<file path="config.mk">
export PLATFORM = ihp-sg13g2
export DESIGN_NAME = control_unit
export DESIGN_NICKNAME = d
export VERILOG_FILES = /design/src/rtl/control_unit.sv
export SDC_FILE = /design/constraint.sdc
export NUM_CORES = 1
export LEC_CHECK = 0
export ABC_CLOCK_PERIOD_IN_PS = 950
export BUFFER_PORTS_ARGS = -buffer_cell sg13g2_buf_4
export CELL_PAD_IN_SITES_DETAIL_PLACEMENT = 0
export CELL_PAD_IN_SITES_GLOBAL_PLACEMENT = 1
export CORE_MARGIN = 20
export CORE_UTILIZATION = 29
export CTS_BUF_LIST = sg13g2_buf_8
export CTS_CLUSTER_SIZE = 5
export DETAILED_ROUTE_END_ITERATION = 10
export PLACE_DENSITY_LB_ADDON = 0.25
export SLEW_MARGIN = 20
export SYNTH_ARGS = -nofsm -noshare
export SYNTH_HDL_FRONTEND = slang
export SYNTH_SLANG_ARGS = --single-unit
</file>
<file path="constraint.sdc">
create_clock -name Clk -period 0.95 [get_ports Clk]
set_clock_uncertainty 0.15 [all_clocks]
set_input_delay 0.1425 -clock Clk [delete_from_list [all_inputs] [get_ports Clk]]
set_output_delay 0.1425 -clock Clk [all_outputs]
set_load 0.01 [all_outputs]
</file>
<file path="src/rtl/control_unit.sv">
// rtl/control_unit.sv - multicycle MIPS-style control FSM with parameterised memory wait
// Optional OVERFLOW_EXC_EN: signed overflow on add/sub/addi raises the exception sequence.
module control_unit #(
  parameter int MEM_WAIT = 1
) (
  input  logic       Clk,
  input  logic       Reset,
  input  logic [5:0] Opcode,
  input  logic [5:0] Funct,
  input  logic       Zero,
  input  logic       Overflow,
  output logic [5:0] Loads,
  output logic       wr,
  output logic       IRWrite,
  output logic       RegWrite,
  output logic       IorD,
  output logic       RegDst,
  output logic       MemtoReg,
  output logic       ALUSrcA,
  output logic [1:0] ALUSrcB,
  output logic [2:0] ALUOp,
  output logic [1:0] PCSource,
  output logic [7:0] Estado
);

  typedef enum logic [3:0] {
    S_RESET      = 4'd0,
    S_FETCH      = 4'd1,
    S_FETCH_WAIT = 4'd2,
    S_DECODE     = 4'd3,
    S_MEM_ADDR   = 4'd4,
    S_LW_WAIT    = 4'd5,
    S_LW_WB      = 4'd6,
    S_SW_WRITE   = 4'd7,
    S_R_EXEC     = 4'd8,
    S_R_WB       = 4'd9,
    S_ADDI_EXEC  = 4'd10,
    S_ADDI_WB    = 4'd11,
    S_BRANCH     = 4'd12,
    S_JUMP       = 4'd13,
    S_EXC_EPC    = 4'd14,
    S_EXC_VEC    = 4'd15
  } state_t;

  localparam logic [5:0] OP_RTYPE = 6'h00;
  localparam logic [5:0] OP_J     = 6'h02;
  localparam logic [5:0] OP_BEQ   = 6'h04;
  localparam logic [5:0] OP_BNE   = 6'h05;
  localparam logic [5:0] OP_ADDI  = 6'h08;
  localparam logic [5:0] OP_LW    = 6'h23;
  localparam logic [5:0] OP_SW    = 6'h2B;

  localparam logic [1:0] CNT_LAST = 2'(MEM_WAIT - 1);

`ifdef OVERFLOW_EXC_EN
  localparam logic OVF_EN = 1'b1;
`else
  localparam logic OVF_EN = 1'b0;
`endif

  // Load strobe bit positions within Loads
  localparam int L_PC = 5, L_MDR = 4, L_A = 3, L_B = 2, L_ALUOUT = 1, L_EPC = 0;

  state_t     state, state_next;
  logic [1:0] cnt, cnt_next;
  logic       cnt_last;
  logic       ovf_trap;
  logic       funct_ok;
  logic       funct_arith;
  logic [2:0] funct_op;

  assign cnt_last = (cnt == CNT_LAST);
  assign ovf_trap = OVF_EN & Overflow;
  assign Estado   = {4'd0, state};

  always_comb begin
    funct_ok    = 1'b1;
    funct_arith = 1'b0;
    funct_op    = 3'b000;
    case (Funct)
      6'h20:   begin funct_op = 3'b000; funct_arith = 1'b1; end
      6'h22:   begin funct_op = 3'b001; funct_arith = 1'b1; end
      6'h24:   funct_op = 3'b010;
      6'h25:   funct_op = 3'b011;
      default: funct_ok = 1'b0;
    endcase
  end

  always_ff @(posedge Clk or negedge Reset) begin
    if (!Reset) begin
      state <= S_RESET;
      cnt   <= 2'd0;
    end else begin
      state <= state_next;
      cnt   <= cnt_next;
    end
  end

  // Counter defaults to zero so every entry into a wait state starts clean
  always_comb begin
    state_next = state;
    cnt_next   = 2'd0;
    Loads      = 6'd0;
    wr         = 1'b0;
    IRWrite    = 1'b0;
    RegWrite   = 1'b0;
    IorD       = 1'b0;
    RegDst     = 1'b0;
    MemtoReg   = 1'b0;
    ALUSrcA    = 1'b0;
    ALUSrcB    = 2'b00;
    ALUOp      = 3'b000;
    PCSource   = 2'b00;
    case (state)
      S_RESET: state_next = S_FETCH;
      S_FETCH: state_next = S_FETCH_WAIT;
      S_FETCH_WAIT: begin
        ALUSrcB = 2'b01;
        if (cnt_last) begin
          IRWrite     = 1'b1;
          Loads[L_PC] = 1'b1;
          state_next  = S_DECODE;
        end else begin
          cnt_next = cnt + 2'd1;
        end
      end
      S_DECODE: begin
        Loads[L_A]      = 1'b1;
        Loads[L_B]      = 1'b1;
        Loads[L_ALUOUT] = 1'b1;
        ALUSrcB         = 2'b11;
        case (Opcode)
          OP_RTYPE:      state_next = S_R_EXEC;
          OP_ADDI:       state_next = S_ADDI_EXEC;
          OP_LW, OP_SW:  state_next = S_MEM_ADDR;
          OP_BEQ, OP_BNE: state_next = S_BRANCH;
          OP_J:          state_next = S_JUMP;
          default:       state_next = S_EXC_EPC;
        endcase
      end
      S_MEM_ADDR: begin
        ALUSrcA         = 1'b1;
        ALUSrcB         = 2'b10;
        Loads[L_ALUOUT] = 1'b1;
        state_next      = (Opcode == OP_LW) ? S_LW_WAIT : S_SW_WRITE;
      end
      S_LW_WAIT: begin
        IorD = 1'b1;
        if (cnt_last) begin
          Loads[L_MDR] = 1'b1;
          state_next   = S_LW_WB;
        end else begin
          cnt_next = cnt + 2'd1;
        end
      end
      S_LW_WB: begin
        RegWrite   = 1'b1;
        MemtoReg   = 1'b1;
        state_next = S_FETCH;
      end
      S_SW_WRITE: begin
        IorD       = 1'b1;
        wr         = 1'b1;
        state_next = S_FETCH;
      end
      S_R_EXEC: begin
        ALUSrcA         = 1'b1;
        ALUOp           = funct_op;
        Loads[L_ALUOUT] = 1'b1;
        if (!funct_ok || (funct_arith && ovf_trap)) state_next = S_EXC_EPC;
        else                                       state_next = S_R_WB;
      end
      S_R_WB: begin
        RegWrite   = 1'b1;
        RegDst     = 1'b1;
        state_next = S_FETCH;
      end
      S_ADDI_EXEC: begin
        ALUSrcA         = 1'b1;
        ALUSrcB         = 2'b10;
        Loads[L_ALUOUT] = 1'b1;
        state_next      = ovf_trap ? S_EXC_EPC : S_ADDI_WB;
      end
      S_ADDI_WB: begin
        RegWrite   = 1'b1;
        state_next = S_FETCH;
      end
      S_BRANCH: begin
        ALUSrcA     = 1'b1;
        ALUOp       = 3'b001;
        PCSource    = 2'b01;
        Loads[L_PC] = (Opcode == OP_BEQ) ? Zero : ~Zero;
        state_next  = S_FETCH;
      end
      S_JUMP: begin
        PCSource    = 2'b10;
        Loads[L_PC] = 1'b1;
        state_next  = S_FETCH;
      end
      S_EXC_EPC: begin
        ALUSrcB      = 2'b01;
        ALUOp        = 3'b001;
        Loads[L_EPC] = 1'b1;
        state_next   = S_EXC_VEC;
      end
      S_EXC_VEC: begin
        PCSource    = 2'b11;
        Loads[L_PC] = 1'b1;
        state_next  = S_FETCH;
      end
      default: state_next = S_RESET;
    endcase
  end

endmodule

</file>
==> key figures, run 1 <==
Die
  • Core ar.: 3832 um2
  • # rows: 16
  • DIE AREA: 10,800 um2
  • Starting Density: 30.92%
  • Die height: 103.9 um
  • I/O pin count: 44
  • N_taps: 0
  • DIE WIDTH: 103.9 um

Logic synthesis
  • Synth Flop Type: dfrbpq_1
  • Yosys reg bits: 6
  • Netlist cell types: 26
  • Synth warn: 1
  • Gate Count Post-Synth: 105
  • Syn_area_per_cell: 11.28 um2
  • Area share of the largest cell type after synthesis: 24.81%
  • Share of the yosys chip area belonging to registers: 24.81%
  • Mapped cell area: 1185 um2
  • Yosys top cell by area: dfrbpq_1
  • Top cells by area, synth: dfrbpq_1 (25%), nor2_1 (9.8%), a21oi_1 (6.1%)

Clocking
  • Clk buf depth: 2
  • Root Buffer: buf_8
  • Cts bufs inserted: 3
  • Total clock sinks: 6
  • CTS clk-pin slew, worst paths: 0.02 ns
  • CTS tree: built
  • Worst-skew pair later-pin latency: 0.12 ns
  • Hold buffer count at CTS: 0
  • CTS H-tree depth: 1

Timing
  • Fmax: 0.8350 GHz
  • Post-layout worst setup margin: -0.2476 ns
  • Fin. max-slew vios: 0
  • Slew Limit Headroom: 92.10%
  • Worst-margin pin slew: 0.1981 ns
  • Final Cycle Share: 126.1%
  • Hold slack: 0.07567 ns
  • Endpoints failing hold: 0
  • Pins over their fanout limit: 0
  • Clock period minus final worst setup slack: 1.198 ns
  • RSZ-0062 raised after global routing: true
  • Final setup violation count: 26

Critical path
  • Kind of critical path: reg2out
  • Worst r2r src: state[0]$_DFFE_PN0P_
  • Worst setup path start: state[1]$_DFFE_PN0P_
  • Crit path max fanout: 7
  • Critical Path Start Type: flop
  • CP Data Required Time: 0.66 ns
  • Endpoint type of the worst setup path: primary output
  • Arr. time, crit path: 0.91 ns

Detailed routing
  • WL per Instance: 23.13 um
  • Via count: 1,079
  • # DRC: 0
  • Antenna viol nets, final: 0
  • DR iter-0 viols: 84
  • Routed WL: 4626 um
  • DR vias/cell: 5.395
  • DRT Pass-1 Iters: 4

Global routing
  • Initial antenna violation count: 0
  • Largest net degree at the start of global routing: 8
  • Vias in the first global route: 1,076
  • Aggregate global routing overflow: 0
  • GRT Util Overall: 5.567%
  • First-pass GRT wire length: 6732 um

Finish
  • Fin nets: 217
  • # diodes: 0
  • Layout fillers: 191
  • Fraction of layout instances using a drive strength above 1: 49.50%
  • Area Overhead vs Synth: 115.5%
  • Leading cell type in the layout, fill and taps excluded: buf_1
  • Most frequent cells in the layout: buf_1 (33), buf_4 (29), buf_8 (19), buf_2 (19), nor2_1 (9)
  • Utilization after layout: 66.62%

Place
  • Post-Place Setup Slack: -0.2357 ns
  • GP Congestion: 0.5648
  • DP Wirelength: 3308 um
  • IO Port Bufs: 37

Pwr
  • PwrDens: 1204 nW/um2
  • VDD IR max: 0.01391 V
  • Static leakage: 108.1 nW

Status
  • Failing checks: setup timing
  • Status: complete, but fails checks

Job
  • Max_cap viols: 0

Hold path
  • Hold Path Class: in2async
-- cell type report --
| class | instances | area (um2) | area share (%) |
|---|---|---|---|
| Tie cell | 5 | 36.29 | 1.421 |
| Sequential cell | 6 | 301.2 | 11.80 |
| Clock inverter | 1 | 5.443 | 0.2132 |
| Multi-Input combinational cell | 80 | 874.5 | 34.26 |
| Clock buffer | 3 | 70.76 | 2.772 |
| Inverter | 8 | 54.43 | 2.132 |
| Timing Repair Buffer | 97 | 1210 | 47.41 |
-- timing repair --
action,CTS,global route
pin swaps,17,13
setup endpoints to repair,25,26
gates resized for setup,47,20
setup buffers,13,7
-- synthesized netlist by cell type, types with 3 or more instances --
cell      count
a21oi_1       8
nor4_1        3
nand4_1       5
buf_1         6
or2_1         3
nand2_1       8
nor2_1       16
nand2b_1      7
nand3_1       3
inv_1         7
nor2b_1       3
nor3_1        6
a22oi_1       3
o21ai_1       6
dfrbpq_1      6
-- path summary, 6_finish.rpt --
| kind | to | slack, ns | cells past startpoint |
|---|---|---|---|
| max in group asynchronous | state[1]$_DFFE_PN0P_ | 0.55 | 1 |
| min | state[0]$_DFFE_PN0P_ | 0.08 | 1 |
| max | Loads[5] | -0.25 | 6 |
| min in group Clk | cnt[0]$_DFF_PN0_ | 0.18 | 1 |
| min reg2reg | cnt[0]$_DFF_PN0_ | 0.18 | 1 |
| max reg2reg | state[3]$_DFFE_PN0P_ | -0.22 | 8 |
-- metrics by stage --
stage	instances	area, um2	setup TNS [ns]	total power, mW
finish	200	2553	-4.736	3.073
global route	200	2553	-5.932	3.238
CTS	197	2428	-3.447	2.749
detailed placement	181	2027	-1.917	2.034
floorplan	109	1266	-0.2177	1.266
global placement	181	2027	-1.785	2.024
-- registers in the layout, indices dropped and copies added, names as in the netlist --
name	count
state	4
cnt	2
-- logic make-up (layout without fill, tap and decap cells) --
| family | after synthesis | in the layout | share of synthesized area [%] |
|---|---|---|---|
| DFF | 6 | 6 | 24.81 |
| buffers and inverters | 18 | 109 | 11.49 |
| and+or+nand+nor | 60 | 60 | 45.33 |
| xor gates and xnor gates | 1 | 1 | 1.225 |
| other | 1 | 5 | 0.6126 |
| AOI/OAI and AO/OA | 17 | 17 | 13.47 |
| muxes | 2 | 2 | 3.063 |
-- power breakdown --
part	switching, mW	internal (mW)
registers	0.0822	0.472
clock network	0.0761	0.234
logic	0.948	1.26
total	1.11	1.97
-- metal layers --
layer   global-route usage (%)  wire length, um
Metal2                   14.53             2484
Metal4                       0              197
Metal5                       0                0
Metal3                   8.544             1943
-- critical path, stage by stage (launching register included) --
cell and delay, ns:
dfrbpq_2 0.22, buf_1 0.09, nand2b_1 0.09, nor4_2 0.16, nor2_1 0.06, o21ai_1 0.05
buf_4 0.12
Power figures use the tool's default switching activity.
==> inputs of run 2 (changes only) <==
- REMOVE_ABC_BUFFERS: not set -> 1
- SLEW_MARGIN: 20 -> not set
==> run 2 against run 1 <==
The run still ends with setup timing unresolved. Via count up 3.2%. First-iteration DRC count is 4.8% higher. Critical path depth down 1. Sequential share of layout area shrank 0.51 points. Setup slack better by 0.020 ns. Routed wire length up 5.9%. Design area increased by 4.5%. Die area unchanged.
==> key figures, run 2 (synthesis results as in run 1) <==
Die
  • Core ar.: 3832 um2 (unchanged)
  • Starting Density: 30.92% (unchanged)
  • # rows: 16 (unchanged)
  • DIE AREA: 10,800 um2 (unchanged)
  • Die height: 103.9 um (unchanged)
  • DIE WIDTH: 103.9 um (unchanged)
  • N_taps: 0 (unchanged)
  • I/O pin count: 44 (unchanged)

Global routing
  • First-pass GRT wire length: 7264 um (+7.9%)
  • GRT Metal4 Usage: 0% (unchanged)
  • Initial antenna violation count: 0 (unchanged)
  • Aggregate global routing overflow: 0 (unchanged)
  • Metal2 usage in global routing: 17.53% (+3.0 points)
  • Largest net degree at the start of global routing: 8 (unchanged)
  • Vias in the first global route: 1,078 (+0.19%)
  • Metal3 usage: 8.174% (-0.37 points)
  • Top Usage Layer GRT: Metal2
  • GRT Util Overall: 6.101% (+0.53 points)

Pwr
  • Sw Ratio: 35.79% (-0.21 points)
  • Static leakage: 101.9 nW (-5.8%)
  • Seq pwr share: 18.1% (about the same)
  • Comb pwr share: 71.9% (about the same)
  • P_int: 1.970 mW (+0.19%)
  • Clock network power share: 10.0% (about the same)
  • VDD IR max: 0.01256 V (-9.8%)
  • PwrDens: 1150 nW/um2 (-4.5%)
  • NetSw: 1.098 mW (-0.73%)

Clocking
  • CTS H-tree depth: 1 (unchanged)
  • Clk buf depth: 2 (unchanged)
  • Worst-skew pair later-pin latency: 0.12 ns (about the same)
  • Total clock sinks: 6 (unchanged)
  • Cts bufs inserted: 3 (unchanged)
  • CTS clk-pin slew, worst paths: 0.02 ns (about the same)
  • Root Buffer: buf_8
  • CTS tree: built

Finish
  • Utilization after layout: 69.65% (+3.0 points)
  • Most frequent cells in the layout: buf_1 (53), buf_4 (27), buf_8 (19), nor2_1 (10), buf_2 (10)
  • Biggest regs: state: 4 flops, cnt: 2 flops
  • Fin nets: 228 (+5.1%)
  • Largest Register: state
  • # diodes: 0 (unchanged)
  • Area Overhead vs Synth: 125.3%
  • Max FFs per register: 4 (unchanged)
  • Leading cell type in the layout, fill and taps excluded: buf_1
  • Layout fillers: 192 (+0.52%)
  • Fraction of layout instances using a drive strength above 1: 42.38% (-7.1 points)

Status
  • Status: complete, but fails checks
  • Failing checks: setup timing

Timing
  • Endpoints failing hold: 0 (unchanged)
  • RSZ-0062 raised after global routing: true
  • Worst-margin pin slew: 0.1628 ns (-0.03532 ns)
  • Final setup violation count: 25 (-3.8%)
  • Final Cycle Share: 124.0% (-2.1 points)
  • Post-layout worst setup margin: -0.2278 ns (+0.01976 ns)
  • Slew Limit Headroom: 93.51% (+1.4 points)
  • Total negative slack: -3.960 ns (+0.7759 ns)
  • Fmax: 0.8490 GHz (+1.7%)
  • Fin. max-slew vios: 0 (unchanged)
  • Clock period minus final worst setup slack: 1.178 ns (-0.01976 ns)
  • Pins over their fanout limit: 0 (unchanged)

Detailed routing
  • DRT Pass-1 Iters: 4 (unchanged)
  • Via count: 1,113 (+3.2%)
  • Antenna viol nets, final: 0 (unchanged)
  • WL per Instance: 23.33 um (+0.88%)
  • Routed WL: 4900 um (+5.9%)
  • DR vias/cell: 5.300 (-1.8%)
  • DR iter-0 viols: 88 (+4.8%)
  • # DRC: 0 (unchanged)

Critical path
  • Arr. time, crit path: 0.89 ns (-0.02 ns)
  • Reg-to-reg setup timing slack: -0.17 ns (+0.05 ns)
  • Endpoint type of the worst setup path: primary output
  • Crit path max fanout: 5 (-2)
  • CP Data Required Time: 0.66 ns (about the same)
  • Kind of critical path: reg2out
  • Critical Path Start Type: flop

Place
  • GP Congestion: 0.5362 (-5.1%)
  • DP Wirelength: 3477 um (+5.1%)
  • IO Port Bufs: 37 (unchanged)
  • Post-Place Setup Slack: -0.2553 ns (-0.01961 ns)

Job
  • Max_cap viols: 0 (unchanged)

Hold path
  • Hold Path Class: in2async
==> run 2: worst max-delay path, stage by stage (launching register included) <==
cell      delay (ns)
dfrbpq_2        0.20
nand2b_2        0.14
nor2_2          0.08
nand3_1         0.10
o21ai_1         0.12
buf_4           0.12
==> run 2: stage by stage <==
step | hold slack [ns] | std cells | cell area, um2 | total power, mW
finish | 0.07613 | 210 | 2669 | 3.068
CTS | 0.07528 | 202 | 2395 | 2.645
detailed placement | 0.1998 | 186 | 2038 | 2.034
global placement | 0.1942 | 186 | 2038 | 2.027
floorplan | 0.08951 | 99 | 1123 | 1.114
global route | 0.07855 | 210 | 2669 | 3.266
==> run 2: path summary, 6_finish.rpt <==
kind                            cells after the start              endpoint            startpoint
worst max-delay path                                5              ALUOp[0]  state[2]$_DFFE_PN0P_
worst min-delay path                                1  state[0]$_DFFE_PN0P_                 Reset
worst max register to register                      6      cnt[0]$_DFF_PN0_  state[1]$_DFFE_PN0P_
worst min register to register                      2      cnt[1]$_DFF_PN0_      cnt[1]$_DFF_PN0_
max in group asynchronous                           1  state[3]$_DFFE_PN0P_                 Reset
min in group Clk                                    5  state[3]$_DFFE_PN0P_             Opcode[2]
==> run 2: layout make-up <==
cell class | instances | area [um2] | area share (%)
Tie cell | 5 | 36.29 | 1.360
Multi-Input combinational cell | 80 | 876.4 | 32.83
Timing Repair Buffer | 108 | 1335 | 50.03
Inverter | 8 | 48.99 | 1.835
Sequential cell | 6 | 301.2 | 11.28
Clock buffer | 3 | 70.76 | 2.651
==> run 2: power groups by stage <==
stage / sequential (mW) / clock (mW) / combinational [mW]
4_1_cts: 0.544 / 0.309 / 1.79
2_1_floorplan: 0.591 / 0 / 0.524
6_report: 0.557 / 0.306 / 2.21
3_5_place_dp: 0.533 / 0 / 1.50
3_3_place_gp: 0.539 / 0 / 1.49
5_1_grt: 0.570 / 0.321 / 2.38
==> run 2: timing repair <==
item	in CTS	in global routing
cloned	0	0
pin swaps	15	15
setup buffers	15	14
endpoints found under the setup margin	25	25
hold buffers	0	0
resized for setup	31	34
==> run 2: layer usage <==
metal / wire (um) / up-vias
Metal5: 0 / -
Metal1: - / 560
Metal4: 267 / 0
Metal3: 1915 / 36
Metal2: 2717 / 517
